Note: the PDK is modified. The flow below ran on ASAP7 with modified .lib files, in which the cells' delays, pin capacitances and power were randomly rescaled. The results are therefore not those of the original ASAP7. The other PDK files (.lef, .gds, wire RC) are unchanged.

## src/rtl/hazard_pkg.sv

```systemverilog
// hazard_pkg: opcode constants, scoreboard entry type, FSM states and source-match helper
// shared by the hazard controller and its instruction decoder.
package hazard_pkg;
    localparam logic [4:0] OP_HALT     = 5'b00000;
    localparam logic [4:0] OP_LD       = 5'b10001;
    localparam logic [4:0] OP_ST       = 5'b10000;
    localparam logic [4:0] OP_STU      = 5'b10011;
    localparam logic [4:0] OP_LBI      = 5'b11000;
    localparam logic [4:0] OP_SLBI     = 5'b10010;
    localparam logic [4:0] OP_JAL_JALR = 5'b00110;
    localparam logic [2:0] REG_LINK    = 3'd7;

    typedef struct packed {
        logic       vld;
        logic [2:0] dest;
        logic       is_ld;
    } sb_entry_t;

    typedef enum logic [1:0] {RUN, DRAIN, HALTED} state_t;

    function automatic logic src_hit(input sb_entry_t e, input logic [2:0] src1, input logic [2:0] src2,
                                     input logic use1, input logic use2);
        return e.vld && ((use1 && e.dest == src1) || (use2 && e.dest == src2));
    endfunction
endpackage

```

## src/rtl/inst_reg_decode.sv

```systemverilog
// inst_reg_decode: combinational extraction of source/destination registers from a
// 16-bit instruction for hazard detection.
module inst_reg_decode
    import hazard_pkg::*;
(
    input  logic [15:0] inst,
    output logic [2:0]  src1,
    output logic [2:0]  src2,
    output logic        use1,
    output logic        use2,
    output logic [2:0]  dest,
    output logic        has_dest,
    output logic        is_ld,
    output logic        is_halt
);
    logic [4:0] op;
    logic r_fmt, imm, st, stu, lbi, slbi, jal, jr, br;

    assign op    = inst[15:11];
    assign r_fmt = (op[4:1] == 4'b1101) || (op[4:2] == 3'b111) || (op == 5'b11001);
    assign imm   = (op[4:2] == 3'b010) || (op[4:2] == 3'b101);
    assign st    = op == OP_ST;
    assign stu   = op == OP_STU;
    assign lbi   = op == OP_LBI;
    assign slbi  = op == OP_SLBI;
    assign jal   = op[4:1] == OP_JAL_JALR[4:1];
    assign jr    = (op[4:2] == 3'b001) && op[0];
    assign br    = op[4:2] == 3'b011;

    assign is_ld    = op == OP_LD;
    assign is_halt  = op == OP_HALT;
    assign src1     = inst[10:8];
    assign src2     = inst[7:5];
    assign use1     = r_fmt || imm || is_ld || slbi || jr || br || st || stu;
    assign use2     = r_fmt || st || stu;
    assign has_dest = r_fmt || imm || is_ld || stu || lbi || slbi || jal;
    assign dest     = r_fmt ? inst[4:2] :
                      (imm || is_ld) ? inst[7:5] :
                      (stu || lbi || slbi) ? inst[10:8] : REG_LINK;
endmodule

```

## src/rtl/hazard_ctrl.sv

```systemverilog
// hazard_ctrl: RAW scoreboard, HALT drain FSM and saturating stall counter.
// Define HAZARD_CTRL_FORWARD_EN to assume EX/MEM forwarding (only load-use stalls).
module hazard_ctrl
    import hazard_pkg::*;
#(
    parameter int SB_DEPTH = 3,
    parameter int CNT_W    = 16
) (
    input  logic             clk,
    input  logic             rst_n,
    input  logic [15:0]      id_inst,
    input  logic             id_valid,
    input  logic             flush,
    output logic             stall,
    output logic             bubble,
    output logic             halted,
    output logic [CNT_W-1:0] stall_cnt
);
    sb_entry_t  sb [SB_DEPTH];
    sb_entry_t  sb_in;
    state_t     state, state_nxt;
    logic [2:0] src1, src2, dest;
    logic       use1, use2, has_dest, is_ld, is_halt;
    logic       match, sb_empty, hz, hz_stall;

    inst_reg_decode u_dec (
        .inst(id_inst), .src1(src1), .src2(src2), .use1(use1), .use2(use2),
        .dest(dest), .has_dest(has_dest), .is_ld(is_ld), .is_halt(is_halt)
    );

    always_comb begin
        sb_empty = 1'b1;
        match    = 1'b0;
        for (int i = 0; i < SB_DEPTH; i++) begin
            sb_empty = sb_empty && !sb[i].vld;
`ifdef HAZARD_CTRL_FORWARD_EN
            if (i == 0) match = sb[0].is_ld && src_hit(sb[0], src1, src2, use1, use2);
`else
            match = match || src_hit(sb[i], src1, src2, use1, use2);
`endif
        end
    end

    assign hz       = id_valid && match;
    assign hz_stall = state == RUN && hz && !flush;

    always_comb begin
        stall     = hz_stall || state != RUN;
        bubble    = stall || flush;
        halted    = state == HALTED;
        sb_in     = bubble ? '0 : {id_valid && has_dest, dest, is_ld};
        state_nxt = state;
        if (state == RUN && id_valid && is_halt && !stall && !flush) state_nxt = DRAIN;
        else if (state == DRAIN) state_nxt = flush ? RUN : sb_empty ? HALTED : DRAIN;
    end

    always_ff @(posedge clk or negedge rst_n) begin
        if (!rst_n) begin
            state     <= RUN;
            stall_cnt <= '0;
            for (int i = 0; i < SB_DEPTH; i++) sb[i] <= '0;
        end else begin
            state <= state_nxt;
            sb[0] <= sb_in;
            for (int i = 1; i < SB_DEPTH; i++) sb[i] <= sb[i-1];
            if (hz_stall && stall_cnt != '1) stall_cnt <= stall_cnt + 1'b1;
        end
    end
endmodule

```

## config.mk

```make
export PLATFORM = asap7
export DESIGN_NAME = hazard_ctrl
export DESIGN_NICKNAME = d
export VERILOG_FILES = /design/src/rtl/hazard_pkg.sv /design/src/rtl/inst_reg_decode.sv /design/src/rtl/hazard_ctrl.sv
export SDC_FILE = /design/constraint.sdc
export NUM_CORES = 1
export LEC_CHECK = 0
export ABC_AREA = 1
export BC_NLDM_LIB_FILES = /design/modified/asap7sc7p5t_AO_RVT_FF_nldm_211120.lib /design/modified/asap7sc7p5t_INVBUF_RVT_FF_nldm_220122.lib /design/modified/asap7sc7p5t_OA_RVT_FF_nldm_211120.lib /design/modified/asap7sc7p5t_SIMPLE_RVT_FF_nldm_211120.lib /design/modified/asap7sc7p5t_SEQ_RVT_FF_nldm_220123.lib
export BUFFER_PORTS_ARGS = -buffer_cell BUFx2_ASAP7_75t_R
export CORE_ASPECT_RATIO = 1.4
export CORE_MARGIN = 1
export CORE_UTILIZATION = 55
export CORNER = BC
export CTS_BUF_LIST = BUFx8_ASAP7_75t_R BUFx16f_ASAP7_75t_R
export DETAILED_ROUTE_END_ITERATION = 10
export PLACE_DENSITY_LB_ADDON = 0.12
export SYNTH_ARGS = -nofsm -noshare
export SYNTH_HDL_FRONTEND = slang
export SYNTH_HIERARCHICAL = 1
export SYNTH_MINIMUM_KEEP_SIZE = 0
export SYNTH_SLANG_ARGS = --single-unit
```

## constraint.sdc

```tcl
# times in ps, capacitances in fF
create_clock -name clk -period 260 [get_ports clk]
set_clock_uncertainty 10 [all_clocks]
set_input_delay 13 -clock clk [delete_from_list [all_inputs] [get_ports clk]]
set_output_delay 13 -clock clk [all_outputs]
set_load 10 [all_outputs]
```

## asap7_excerpts/config.mk

```make
# Some lines of asap7/config.mk
# A value set with ?= is a default, which the design's own settings replace.
export DONT_USE_CELLS          = *x1p*_ASAP7* *xp*_ASAP7*
export DONT_USE_CELLS          += SDF* ICG*
export IO_PLACER_H             ?= M4
export IO_PLACER_V             ?= M5
export PLACE_DENSITY ?= 0.60
export MIN_ROUTING_LAYER       ?= M2
export MIN_CLK_ROUTING_LAYER   ?= M4
export MAX_ROUTING_LAYER       ?= M7
```

## asap7_excerpts/tech.lef

```lef
# Some lines of asap7/lef/asap7_tech_1x_201209.lef
LAYER M1
  TYPE ROUTING ;
  DIRECTION VERTICAL ;
  PITCH 0.036 ;
  WIDTH 0.018 ;
END M1
LAYER M2
  TYPE ROUTING ;
  DIRECTION HORIZONTAL ;
  WIDTH 0.018 ;
  PITCH 0.045 0.036 ;
END M2
LAYER M3
  TYPE ROUTING ;
  DIRECTION VERTICAL ;
  PITCH 0.036 ;
  WIDTH 0.018 ;
END M3
LAYER M4
  TYPE ROUTING ;
  DIRECTION HORIZONTAL ;
  PITCH 0.048 ;
  WIDTH 0.024 ;
END M4
LAYER M5
  TYPE ROUTING ;
  DIRECTION VERTICAL ;
  PITCH 0.048 ;
  WIDTH 0.024 ;
END M5
LAYER M6
  TYPE ROUTING ;
  DIRECTION HORIZONTAL ;
  PITCH 0.064 ;
  WIDTH 0.032 ;
END M6
LAYER M7
  TYPE ROUTING ;
  DIRECTION VERTICAL ;
  PITCH 0.064 ;
  WIDTH 0.032 ;
  TYPE ROUTING ;
  DIRECTION VERTICAL ;
END M7
# Some lines of asap7/lef/asap7sc7p5t_28_R_1x_220121a.lef
SITE asap7sc7p5t
  CLASS CORE ;
  SIZE 0.054 BY 0.270 ;
END asap7sc7p5t
```

## asap7_excerpts/setRC.tcl

```tcl
# Some lines of asap7/setRC.tcl
# Resistance in kohm and capacitance in fF, per um of wire. Final timing uses extracted values instead.
set_layer_rc -layer M2 -resistance 4.62311E-02 -capacitance 1.84542E-01
set_layer_rc -layer M3 -resistance 3.63251E-02 -capacitance 1.53955E-01
set_layer_rc -layer M4 -resistance 2.03083E-02 -capacitance 1.89434E-01
set_layer_rc -layer M5 -resistance 1.93005E-02 -capacitance 1.71593E-01
set_layer_rc -layer M6 -resistance 1.18619E-02 -capacitance 1.76146E-01
set_layer_rc -layer M7 -resistance 1.25311E-02 -capacitance 1.47030E-01
set_wire_rc -signal -resistance 3.23151E-02 -capacitance 1.73323E-01
set_wire_rc -clock -resistance 5.13971E-02 -capacitance 1.44549E-01
```

## asap7_excerpts/modified/cells.lib

```liberty
/* Modified .lib (not the original ASAP7 values) */
/* Excerpt of the modified library that the flow read. Cells: for some kinds of gate, the type with
   the most instances after synthesis. Some cells of the worst setup path after synthesis are
   included. Delay tables are given for some arcs of that path, cut to the rows and columns near its
   slews and loads. Of an arc's conditions, only those that set its delay on the path are kept. The
   other tables are samples, cut to their first index points. All files have the units and
   conditions of the first. Everything else is left out. */
/* /design/modified/asap7sc7p5t_AO_RVT_FF_nldm_211120.lib (modified) */
library (asap7sc7p5t_AO_RVT_FF_nldm_211120) {
  delay_model : table_lookup;
  capacitive_load_unit (1,ff);
  leakage_power_unit : "1pW";
  time_unit : "1ps";
  voltage_unit : "1V";
  input_threshold_pct_fall : 50;
  input_threshold_pct_rise : 50;
  nom_voltage : 0.77;
  output_threshold_pct_fall : 50;
  output_threshold_pct_rise : 50;
  slew_lower_threshold_pct_fall : 10;
  slew_lower_threshold_pct_rise : 10;
  slew_upper_threshold_pct_fall : 90;
  slew_upper_threshold_pct_rise : 90;
  lu_table_template (delay_template_7x7_x1) {
    variable_1 : input_net_transition;
    variable_2 : total_output_net_capacitance;
  }
  power_lut_template (power_template_7x7_x1) {
    variable_1 : input_transition_time;
    variable_2 : total_output_net_capacitance;
  }
  cell (AO21x1_ASAP7_75t_R) {
    area : 0.08748;
    pin (Y) {
      direction : output;
      function : "(A1 * A2) + (B)";
      max_capacitance : 46.08;
      timing () {
        related_pin : "B";
        timing_sense : positive_unate;
        timing_type : combinational;
        when : "(!A1 * A2)";
        cell_fall (delay_template_7x7_x1) {
          index_1 ("5, 10");
          index_2 ("0.72, 1.44, 2.88");
          values ( \
            "11.9887, 13.7351, 16.769", \
            "12.8806, 14.6283, 17.6533" \
          );
        }
      }
    }
    pin (A1) {
      direction : input;
      capacitance : 0.551807;
    }
    pin (A2) {
      direction : input;
      capacitance : 0.564414;
    }
    pin (B) {
      direction : input;
      capacitance : 0.564672;
    }
  }
  cell (AOI21x1_ASAP7_75t_R) {
    area : 0.11664;
    leakage_power () {
      value : 43.628;
    }
    pin (Y) {
      direction : output;
      function : "(!A1 * !B) + (!A2 * !B)";
      max_capacitance : 23.04;
      internal_power () {
        related_pin : "B";
        when : "(!A1 * !A2)";
        rise_power (power_template_7x7_x1) {
          index_1 ("5, 10, 20");
          index_2 ("0.36, 0.72, 1.44");
          values ( \
            "0.360528, 0.365836, 0.371353", \
            "0.354461, 0.357406, 0.3626", \
            "0.359173, 0.360226, 0.362116" \
          );
        }
      }
    }
    pin (A1) {
      direction : input;
      capacitance : 1.10341;
    }
    pin (A2) {
      direction : input;
      capacitance : 0.969895;
    }
    pin (B) {
      direction : input;
      capacitance : 1.10504;
    }
  }
}
/* /design/modified/asap7sc7p5t_INVBUF_RVT_FF_nldm_220122.lib (modified) */
library (asap7sc7p5t_INVBUF_RVT_FF_nldm_211120) {
  lu_table_template (delay_template_7x7_x1) {
    variable_1 : input_net_transition;
    variable_2 : total_output_net_capacitance;
  }
  cell (BUFx6f_ASAP7_75t_R) {
    area : 0.1458;
    leakage_power () {
      value : 180.042;
    }
    pin (Y) {
      direction : output;
      function : "A";
      max_capacitance : 184.32;
      timing () {
        related_pin : "A";
        timing_sense : positive_unate;
        timing_type : combinational;
        cell_rise (delay_template_7x7_x1) {
          index_1 ("5, 10, 20");
          index_2 ("5.76, 11.52, 23.04");
          values ( \
            "10.5602, 12.969, 17.393", \
            "11.8451, 14.233, 18.6552", \
            "13.9401, 16.3383, 20.7873" \
          );
        }
      }
    }
    pin (A) {
      direction : input;
      capacitance : 1.17318;
    }
  }
  cell (INVx1_ASAP7_75t_R) {
    area : 0.04374;
    leakage_power () {
      value : 24.136;
    }
    pin (Y) {
      direction : output;
      function : "!A";
      max_capacitance : 46.08;
    }
    pin (A) {
      direction : input;
      capacitance : 0.717902;
    }
  }
  cell (INVx4_ASAP7_75t_R) {
    area : 0.08748;
    pin (Y) {
      direction : output;
      function : "!A";
      max_capacitance : 184.32;
      timing () {
        related_pin : "A";
        timing_sense : negative_unate;
        timing_type : combinational;
        cell_fall (delay_template_7x7_x1) {
          index_1 ("10, 20, 40");
          index_2 ("2.88, 5.76, 11.52");
          values ( \
            "4.31165, 5.95127, 8.5807", \
            "5.41888, 7.55773, 10.8527", \
            "6.78029, 9.66971, 14.067" \
          );
        }
      }
    }
    pin (A) {
      direction : input;
      capacitance : 2.72297;
    }
  }
}
/* /design/modified/asap7sc7p5t_OA_RVT_FF_nldm_211120.lib (modified) */
library (asap7sc7p5t_OA_RVT_FF_nldm_211120) {
  lu_table_template (delay_template_7x7_x1) {
    variable_1 : input_net_transition;
    variable_2 : total_output_net_capacitance;
  }
  cell (OAI21x1_ASAP7_75t_R) {
    area : 0.11664;
    leakage_power () {
      value : 61.355;
    }
    pin (Y) {
      direction : output;
      function : "(!A1 * !A2) + (!B)";
      max_capacitance : 46.08;
      timing () {
        related_pin : "A1";
        timing_sense : negative_unate;
        timing_type : combinational;
        cell_rise (delay_template_7x7_x1) {
          index_1 ("5, 10, 20");
          index_2 ("0.72, 1.44");
          values ( \
            "8.69147, 10.8756", \
            "10.4077, 12.5576", \
            "13.2718, 15.9309" \
          );
        }
      }
    }
    pin (A1) {
      direction : input;
      capacitance : 1.20203;
    }
    pin (A2) {
      direction : input;
      capacitance : 1.04655;
    }
    pin (B) {
      direction : input;
      capacitance : 1.33752;
    }
  }
}
/* /design/modified/asap7sc7p5t_SIMPLE_RVT_FF_nldm_211120.lib (modified) */
library (asap7sc7p5t_SIMPLE_RVT_FF_nldm_250407) {
  lu_table_template (delay_template_7x7) {
    variable_1 : input_net_transition;
    variable_2 : total_output_net_capacitance;
  }
  power_lut_template (power_template_7x7) {
    variable_1 : input_transition_time;
    variable_2 : total_output_net_capacitance;
  }
  cell (AND2x2_ASAP7_75t_R) {
    area : 0.08748;
    cell_leakage_power : 103.27;
    leakage_power () {
      value : 103.27;
    }
    pin (Y) {
      direction : output;
      function : "(A * B)";
      max_capacitance : 92.16;
    }
    pin (A) {
      direction : input;
      capacitance : 0.672977;
    }
    pin (B) {
      direction : input;
      capacitance : 0.686643;
    }
  }
  cell (AND2x4_ASAP7_75t_R) {
    area : 0.1458;
    pin (Y) {
      direction : output;
      function : "(A * B)";
      max_capacitance : 184.32;
      timing () {
        related_pin : "A";
        timing_sense : positive_unate;
        timing_type : combinational;
        cell_fall (delay_template_7x7) {
          index_1 ("5, 10, 20");
          index_2 ("2.88, 5.76");
          values ( \
            "12.1311, 14.0275", \
            "13.5748, 15.4717", \
            "16.3826, 18.278" \
          );
        }
      }
    }
    pin (A) {
      direction : input;
      capacitance : 1.34267;
    }
    pin (B) {
      direction : input;
      capacitance : 1.29389;
    }
  }
  cell (NAND2x1_ASAP7_75t_R) {
    area : 0.08748;
    cell_leakage_power : 42.3532;
    leakage_power () {
      value : 42.3532;
    }
    pin (Y) {
      direction : output;
      function : "(!A) + (!B)";
      max_capacitance : 46.08;
      timing () {
        related_pin : "B";
        timing_sense : negative_unate;
        timing_type : combinational;
        cell_fall (delay_template_7x7) {
          index_1 ("10, 20, 40");
          index_2 ("0.72, 1.44");
          values ( \
            "6.27675, 8.12732", \
            "7.60173, 10.0583", \
            "9.10399, 12.4007" \
          );
        }
      }
    }
    pin (A) {
      direction : input;
      capacitance : 1.30557;
    }
    pin (B) {
      direction : input;
      capacitance : 1.30747;
    }
  }
  cell (NOR2x1_ASAP7_75t_R) {
    area : 0.08748;
    cell_leakage_power : 36.2396;
    leakage_power () {
      value : 36.2396;
    }
    pin (Y) {
      direction : output;
      function : "(!A * !B)";
      max_capacitance : 46.08;
      internal_power () {
        related_pin : "B";
        rise_power (power_template_7x7) {
          index_1 ("5, 10");
          index_2 ("0.72, 1.44");
          values ( \
            "0.909132, 0.930142", \
            "0.885773, 0.903196" \
          );
        }
      }
    }
    pin (A) {
      direction : input;
      capacitance : 1.10033;
    }
    pin (B) {
      direction : input;
      capacitance : 1.11523;
    }
  }
  cell (NOR2x2_ASAP7_75t_R) {
    area : 0.1458;
    pin (Y) {
      direction : output;
      function : "(!A * !B)";
      max_capacitance : 92.16;
      timing () {
        related_pin : "B";
        timing_sense : negative_unate;
        timing_type : combinational;
        cell_rise (delay_template_7x7) {
          index_1 ("5, 10, 20");
          index_2 ("2.88, 5.76, 11.52");
          values ( \
            "6.85908, 10.0959, 16.4511", \
            "8.14258, 11.3935, 17.7698", \
            "10.2324, 14.059, 20.468" \
          );
        }
        cell_fall (delay_template_7x7) {
          index_1 ("5, 10, 20");
          index_2 ("1.44, 2.88, 5.76");
          values ( \
            "4.98791, 6.55181, 9.51371", \
            "6.126, 7.80872, 10.805", \
            "7.59474, 9.82005, 13.3848" \
          );
        }
      }
    }
    pin (A) {
      direction : input;
      capacitance : 2.12939;
    }
    pin (B) {
      direction : input;
      capacitance : 2.24885;
    }
  }
  cell (OR4x1_ASAP7_75t_R) {
    area : 0.10206;
    cell_leakage_power : 51.9005;
    leakage_power () {
      value : 51.9005;
    }
    pin (Y) {
      direction : output;
      function : "(A) + (B) + (C) + (D)";
      max_capacitance : 46.08;
      timing () {
        related_pin : "A";
        timing_sense : positive_unate;
        timing_type : combinational;
        cell_rise (delay_template_7x7) {
          index_1 ("5, 10, 20");
          index_2 ("0.72, 1.44");
          values ( \
            "12.1836, 14.6992", \
            "13.9244, 16.4431", \
            "16.3241, 18.8929" \
          );
        }
      }
    }
    pin (A) {
      direction : input;
      capacitance : 0.591237;
    }
    pin (B) {
      direction : input;
      capacitance : 0.552281;
    }
    pin (C) {
      direction : input;
      capacitance : 0.551101;
    }
    pin (D) {
      direction : input;
      capacitance : 0.567399;
    }
  }
  cell (TIEHIx1_ASAP7_75t_R) {
    area : 0.04374;
    cell_leakage_power : 0.467017;
    leakage_power () {
      value : 0.467017;
    }
    pin (H) {
      direction : output;
      function : "1";
    }
  }
  cell (XOR2x2_ASAP7_75t_R) {
    area : 0.16038;
    cell_leakage_power : 130.908;
    leakage_power () {
      value : 130.908;
    }
    pin (Y) {
      direction : output;
      function : "(A * !B) + (!A * B)";
      max_capacitance : 92.16;
      timing () {
        related_pin : "A";
        timing_sense : non_unate;
        timing_type : combinational;
        cell_rise (delay_template_7x7) {
          index_1 ("5, 10, 20");
          index_2 ("1.44, 2.88, 5.76");
          values ( \
            "27.6957, 30.7953, 36.0718", \
            "29.4549, 32.5595, 37.8349", \
            "32.5145, 35.6217, 40.9005" \
          );
        }
      }
    }
    pin (A) {
      direction : input;
      capacitance : 0.896243;
    }
    pin (B) {
      direction : input;
      capacitance : 0.973566;
    }
  }
}
/* /design/modified/asap7sc7p5t_SEQ_RVT_FF_nldm_220123.lib (modified) */
library (asap7sc7p5t_SEQ_RVT_FF_nldm_220123) {
  lu_table_template (delay_template_7x7) {
    variable_1 : input_net_transition;
    variable_2 : total_output_net_capacitance;
  }
  power_lut_template (passive_power_template_7x1) {
    variable_1 : input_transition_time;
  }
  cell (DFFASRHQNx1_ASAP7_75t_R) {
    area : 0.37908;
    leakage_power () {
      value : 127.75;
    }
    pin (QN) {
      direction : output;
      function : "IQN";
      max_capacitance : 46.08;
      timing () {
        related_pin : "CLK";
        timing_sense : non_unate;
        timing_type : rising_edge;
        cell_rise (delay_template_7x7) {
          index_1 ("5, 10, 20");
          index_2 ("0.72, 1.44");
          values ( \
            "27.3385, 29.9521", \
            "28.4597, 31.0807", \
            "30.4634, 33.0848" \
          );
        }
      }
    }
    pin (CLK) {
      direction : input;
      capacitance : 0.568562;
      internal_power () {
        when : "(!D * !RESETN * !SETN * !QN)";
        rise_power (passive_power_template_7x1) {
          index_1 ("5, 10");
          values ( \
            "0.357915, 0.352736" \
          );
        }
      }
    }
    pin (D) {
      direction : input;
      capacitance : 0.704475;
    }
    pin (RESETN) {
      direction : input;
      capacitance : 0.907287;
    }
    pin (SETN) {
      direction : input;
      capacitance : 1.31584;
    }
    ff (IQN,IQNN) {
      clear : "!SETN";
      clocked_on : "CLK";
      next_state : "!D";
      preset : "!RESETN";
    }
  }
}
```

# results with the modified .lib
**Use of the excerpt's cells after synthesis**

Cells by type:

| library cell | count | area of all instances (um2) |
|---|---|---|
| INVx1 | 71 | 3.106 |
| AOI21x1 | 49 | 5.715 |
| NOR2x1 | 45 | 3.937 |
| DFFASRHQNx1 | 30 | 11.372 |
| NAND2x1 | 21 | 1.837 |
| XOR2x2 | 12 | 1.925 |
| AND2x2 | 12 | 1.050 |
| BUFx6f | 7 | 1.021 |
| NOR2x2 | 5 | 0.729 |
| AO21x1 | 4 | 0.350 |
| OAI21x1 | 2 | 0.233 |
| INVx4 | 2 | 0.175 |
| AND2x4 | 1 | 0.146 |
| OR4x1 | 1 | 0.102 |
| TIEHIx1 | 1 | 0.044 |
| types not in the excerpt (16) | 58 | 6.780 |
| all cells | 321 | 38.520 |

**Worst setup path after synthesis, arc by arc**

OpenSTA, ideal clock, no wires.

- Path type: input -> register
- Input arrival: 13.0 ps

Arcs:

| library cell | arc | transitions | slew at the input (ps) | load (fF) | cell delay (ps) |
|---|---|---|---|---|---|
| BUFx6f | A to Y | rise to rise | 0.0 | 6.23 | 9.5 |
| NOR2x2 | B to Y | rise to fall | 7.8 | 2.92 | 7.3 |
| AND2x4 | A to Y | fall to fall | 9.1 | 3.55 | 13.8 |
| NOR2x2 | B to Y | fall to rise | 6.8 | 7.44 | 12.4 |
| INVx2 | A to Y | rise to fall | 21.4 | 0.78 | 4.4 |
| AND3x2 | A to Y | fall to fall | 5.1 | 2.61 | 11.7 |
| NAND2x1 | B to Y | fall to rise | 8.2 | 2.05 | 11.1 |
| INVx1 | A to Y | rise to fall | 18.3 | 1.67 | 7.9 |
| AO21x1 | B to Y | fall to fall | 9.6 | 1.10 | 13.7 |
| NOR2x1 | A to Y | fall to rise | 7.2 | 1.31 | 7.6 |
| NAND2x1 | B to Y | rise to fall | 11.2 | 1.10 | 7.5 |
| AOI21x1 | A1 to Y | fall to rise | 9.3 | 0.72 | 6.3 |
| INVx1 | A to Y | rise to fall | 10.4 | 1.10 | 5.4 |
| AOI21x1 | A1 to Y | fall to rise | 6.3 | 1.17 | 6.8 |
| BUFx6f | A to Y | rise to rise | 12.6 | 12.28 | 15.1 |
| INVx4 | A to Y | rise to fall | 12.9 | 3.69 | 5.1 |
| NOR2x2 | B to Y | fall to rise | 6.0 | 5.05 | 9.6 |
| BUFx6f | A to Y | rise to rise | 15.7 | 9.69 | 14.7 |
| AOI21x1 | A2 to Y | rise to fall | 10.8 | 1.39 | 6.8 |
| INVx2 | A to Y | fall to rise | 9.2 | 0.70 | 3.8 |

- Arrival: 193.5 ps
- Data required time: 239.3 ps
- Slack: 45.8 ps

# results with the modified .lib
==> flow_metrics.py <==
metrics = {
    "worst_hold_path": {
        "hp-class": "input pin to async pin",
    },
    "power_and_ir_drop": {
        "power_frac_clock_pct": 16.8,
        "p_leak_nw": 16.30,
        "vdd_drop_max_v": 0.005110,
        "p_comb_share_pct": 57.4,
        "power_density_nw_per_um2": 29170,
        "power.switching_uw": 586.1,
        "p_int_uw": 703.6,
        "power.total_mw": 1.290,
        "p_seq_share_pct": 25.8,
        "switching_share_pct": 45.45,
    },
    "routing": {
        "first_pass_iters": 2,
        "totalWireLength_um": 571,
        "drt_iter0_markers": 54,
        "wl_per_cell_um": 1.252,
        "via_per_inst": 5.252,
        "drc": 0,
        "num_vias": 2395,
        "drtAntennaViolNets": 0,
    },
    "cells_and_area": {
        "drive_gt1_share_pct": 29.43,
        "fin_nets": 403,
        "fin_cells": 456,
        "fillers": 454,
        "num_antenna_cells": 0,
        "final_common_cell": "INVx1",
        "layout_common_cells": "70 x INVx1, 49 x AOI21x1, 45 x NOR2x1",
        "area_growth_pct": 14.89,
        "post-route-util_pct": 64.79,
        "stdcell_area_um2": 44.21,
    },
    "clocking": {
        "cts_made_buffers": 5,
        "ctsResizeCount": 0,
        "clock_sinks": 30,
        "clkTransAtPathRegs_ps": 10,
        "clk_path_buf_depth": 2,
        "root_buffer": "BUFx8",
        "cts_setup_buffers": 0,
        "cts_tree": "done",
        "htree_levels": 2,
        "clkLatencyLatePin_ps": 29,
    },
    "sta": {
        "slew_violations": 0,
        "hold_viol": 5,
        "worst_slack_ps": 22.32,
        "fin_crit_sh_pct": 91.41,
        "worstMarginPinSlew_ps": 105.1,
        "fmax_mhz": 4207,
        "tns_ps": 0,
        "max_slew_margin_pct": 67.14,
        "period_needed_ps": 237.7,
        "grt_setup_unrepaired": "false",
        "finalSetupViolCount": 0,
        "timing.hold.ws_ps": -3.972,
    },
    "job": {
        "maxCapViolCount": 0,
    },
    "critical_path": {
        "endpoint": "bubble",
        "r2r.worst_path.cells": 6,
        "worst_setup_path_end_kind": "output port",
        "crit_fanout": 5,
        "cpPeakStageDelay_ps": 22,
        "r2r_setup_slack_ps": 59,
        "cp.arrival_ps": 215,
        "crit_buf_inv": 6,
        "cp_top_family": "simple AND/OR/NAND/NOR gates",
        "cp-startpoint": "id_inst[13]",
        "required_ps": 237,
        "crit_chain": "BUFx2 > INVx2 > NOR2x1 > AOI22x1 > AND3x2 > NAND2x1 > INVx1 > AO21x1 > NOR2x1 > NAND2x1 > AOI21x1 > INVx1 > AOI21x1 > NOR3x1 > INVx2 > BUFx2",
        "cp.depth": 16,
        "critPathKind": "input pin to output port",
        "slowest_stage": "BUFx2",
        "rr_endpoint": "stall_cnt[0]",
        "r2r_start": "stall_cnt[1]",
        "startpoint_type": "input pin",
    },
    "status": {
        "outcome": "finished with violations",
        "violations": "hold timing",
    },
    "floorplanning": {
        "ios": 39,
        "dieArea_um2": 107.9,
        "die_y_um": 11.90,
        "placeableCoreArea_um2": 68.23,
        "start_util_pct": 56.39,
        "rows": 36,
        "die_w_um": 9.068,
    },
    "yosys": {
        "yosys_warnings": 33,
        "syn_area_um2": 38.48,
        "syn_avg_cell_area_um2": 0.1202,
        "netlist_instances": 320,
    },
    "global_routing": {
        "overflow": 0,
        "grt_usage_pct": 7.452,
        "grt_pass1_wl_um": 1023,
        "first_global_vias": 2407,
        "grt_max_degree": 31,
    },
    "placement": {
        "io_buffers": 36,
        "placed_area_um2": 42.94,
        "hpwl_um": 470.8,
        "dp.cells": 445,
        "pre_cts_ws_ps": 17.55,
        "place.gp.congestion": 0.5387,
    },
}
-- final cells by class --
cell class / count / area [µm²] / share of cell area (%)
Clock buffer: 5 / 0.8748 / 1.979
Multi-Input combinational cell: 183 / 20.92 / 47.33
Inverter: 91 / 4.345 / 9.828
Clock inverter: 3 / 0.1750 / 0.3958
Tie cell: 30 / 1.312 / 2.968
Sequential cell: 30 / 11.37 / 25.73
Timing Repair Buffer: 42 / 3.106 / 7.025
Tap cell: 72 / 2.100 / 4.749
-- registers in the layout, indices dropped and copies added, names as in the netlist --
register	flops
state	2
sb	12
stall_cnt	16
-- worst min-delay path by stage --
stage	depth (start not counted)	end	slack (ps)
3_3_place_gp	1	sb[4]	19
2_1_floorplan	0	sb[11]	-10
3_5_place_dp	1	sb[4]	19
4_1_cts	4	sb[14]	1
6_report	2	sb[13]	-4
5_1_grt	6	sb[11]	2
-- power by group through the flow --
stage	Clock, mW	Sequential (mW)	Combinational (mW)
4_1_cts	0.218	0.334	0.746
6_report	0.217	0.333	0.740
5_1_grt	0.224	0.339	0.769
3_3_place_gp	0	0.335	0.738
2_1_floorplan	0	0.324	0.645
3_5_place_dp	0	0.337	0.743
-- metal layers --
layer	track usage, %	up-vias	wire (µm)
M1	-	1033	-
M7	0	-	0
M3	17.61	77	319
M4	2.408	22	38
M6	0	0	0
M2	13.31	1263	190
M5	2.557	0	23
-- what timing repair did --
action,CTS,global route
endpoints found under the setup margin,0,0
hold endpoints to repair,32,0
hold buffers,3,0
Power figures use the tool's default switching activity.
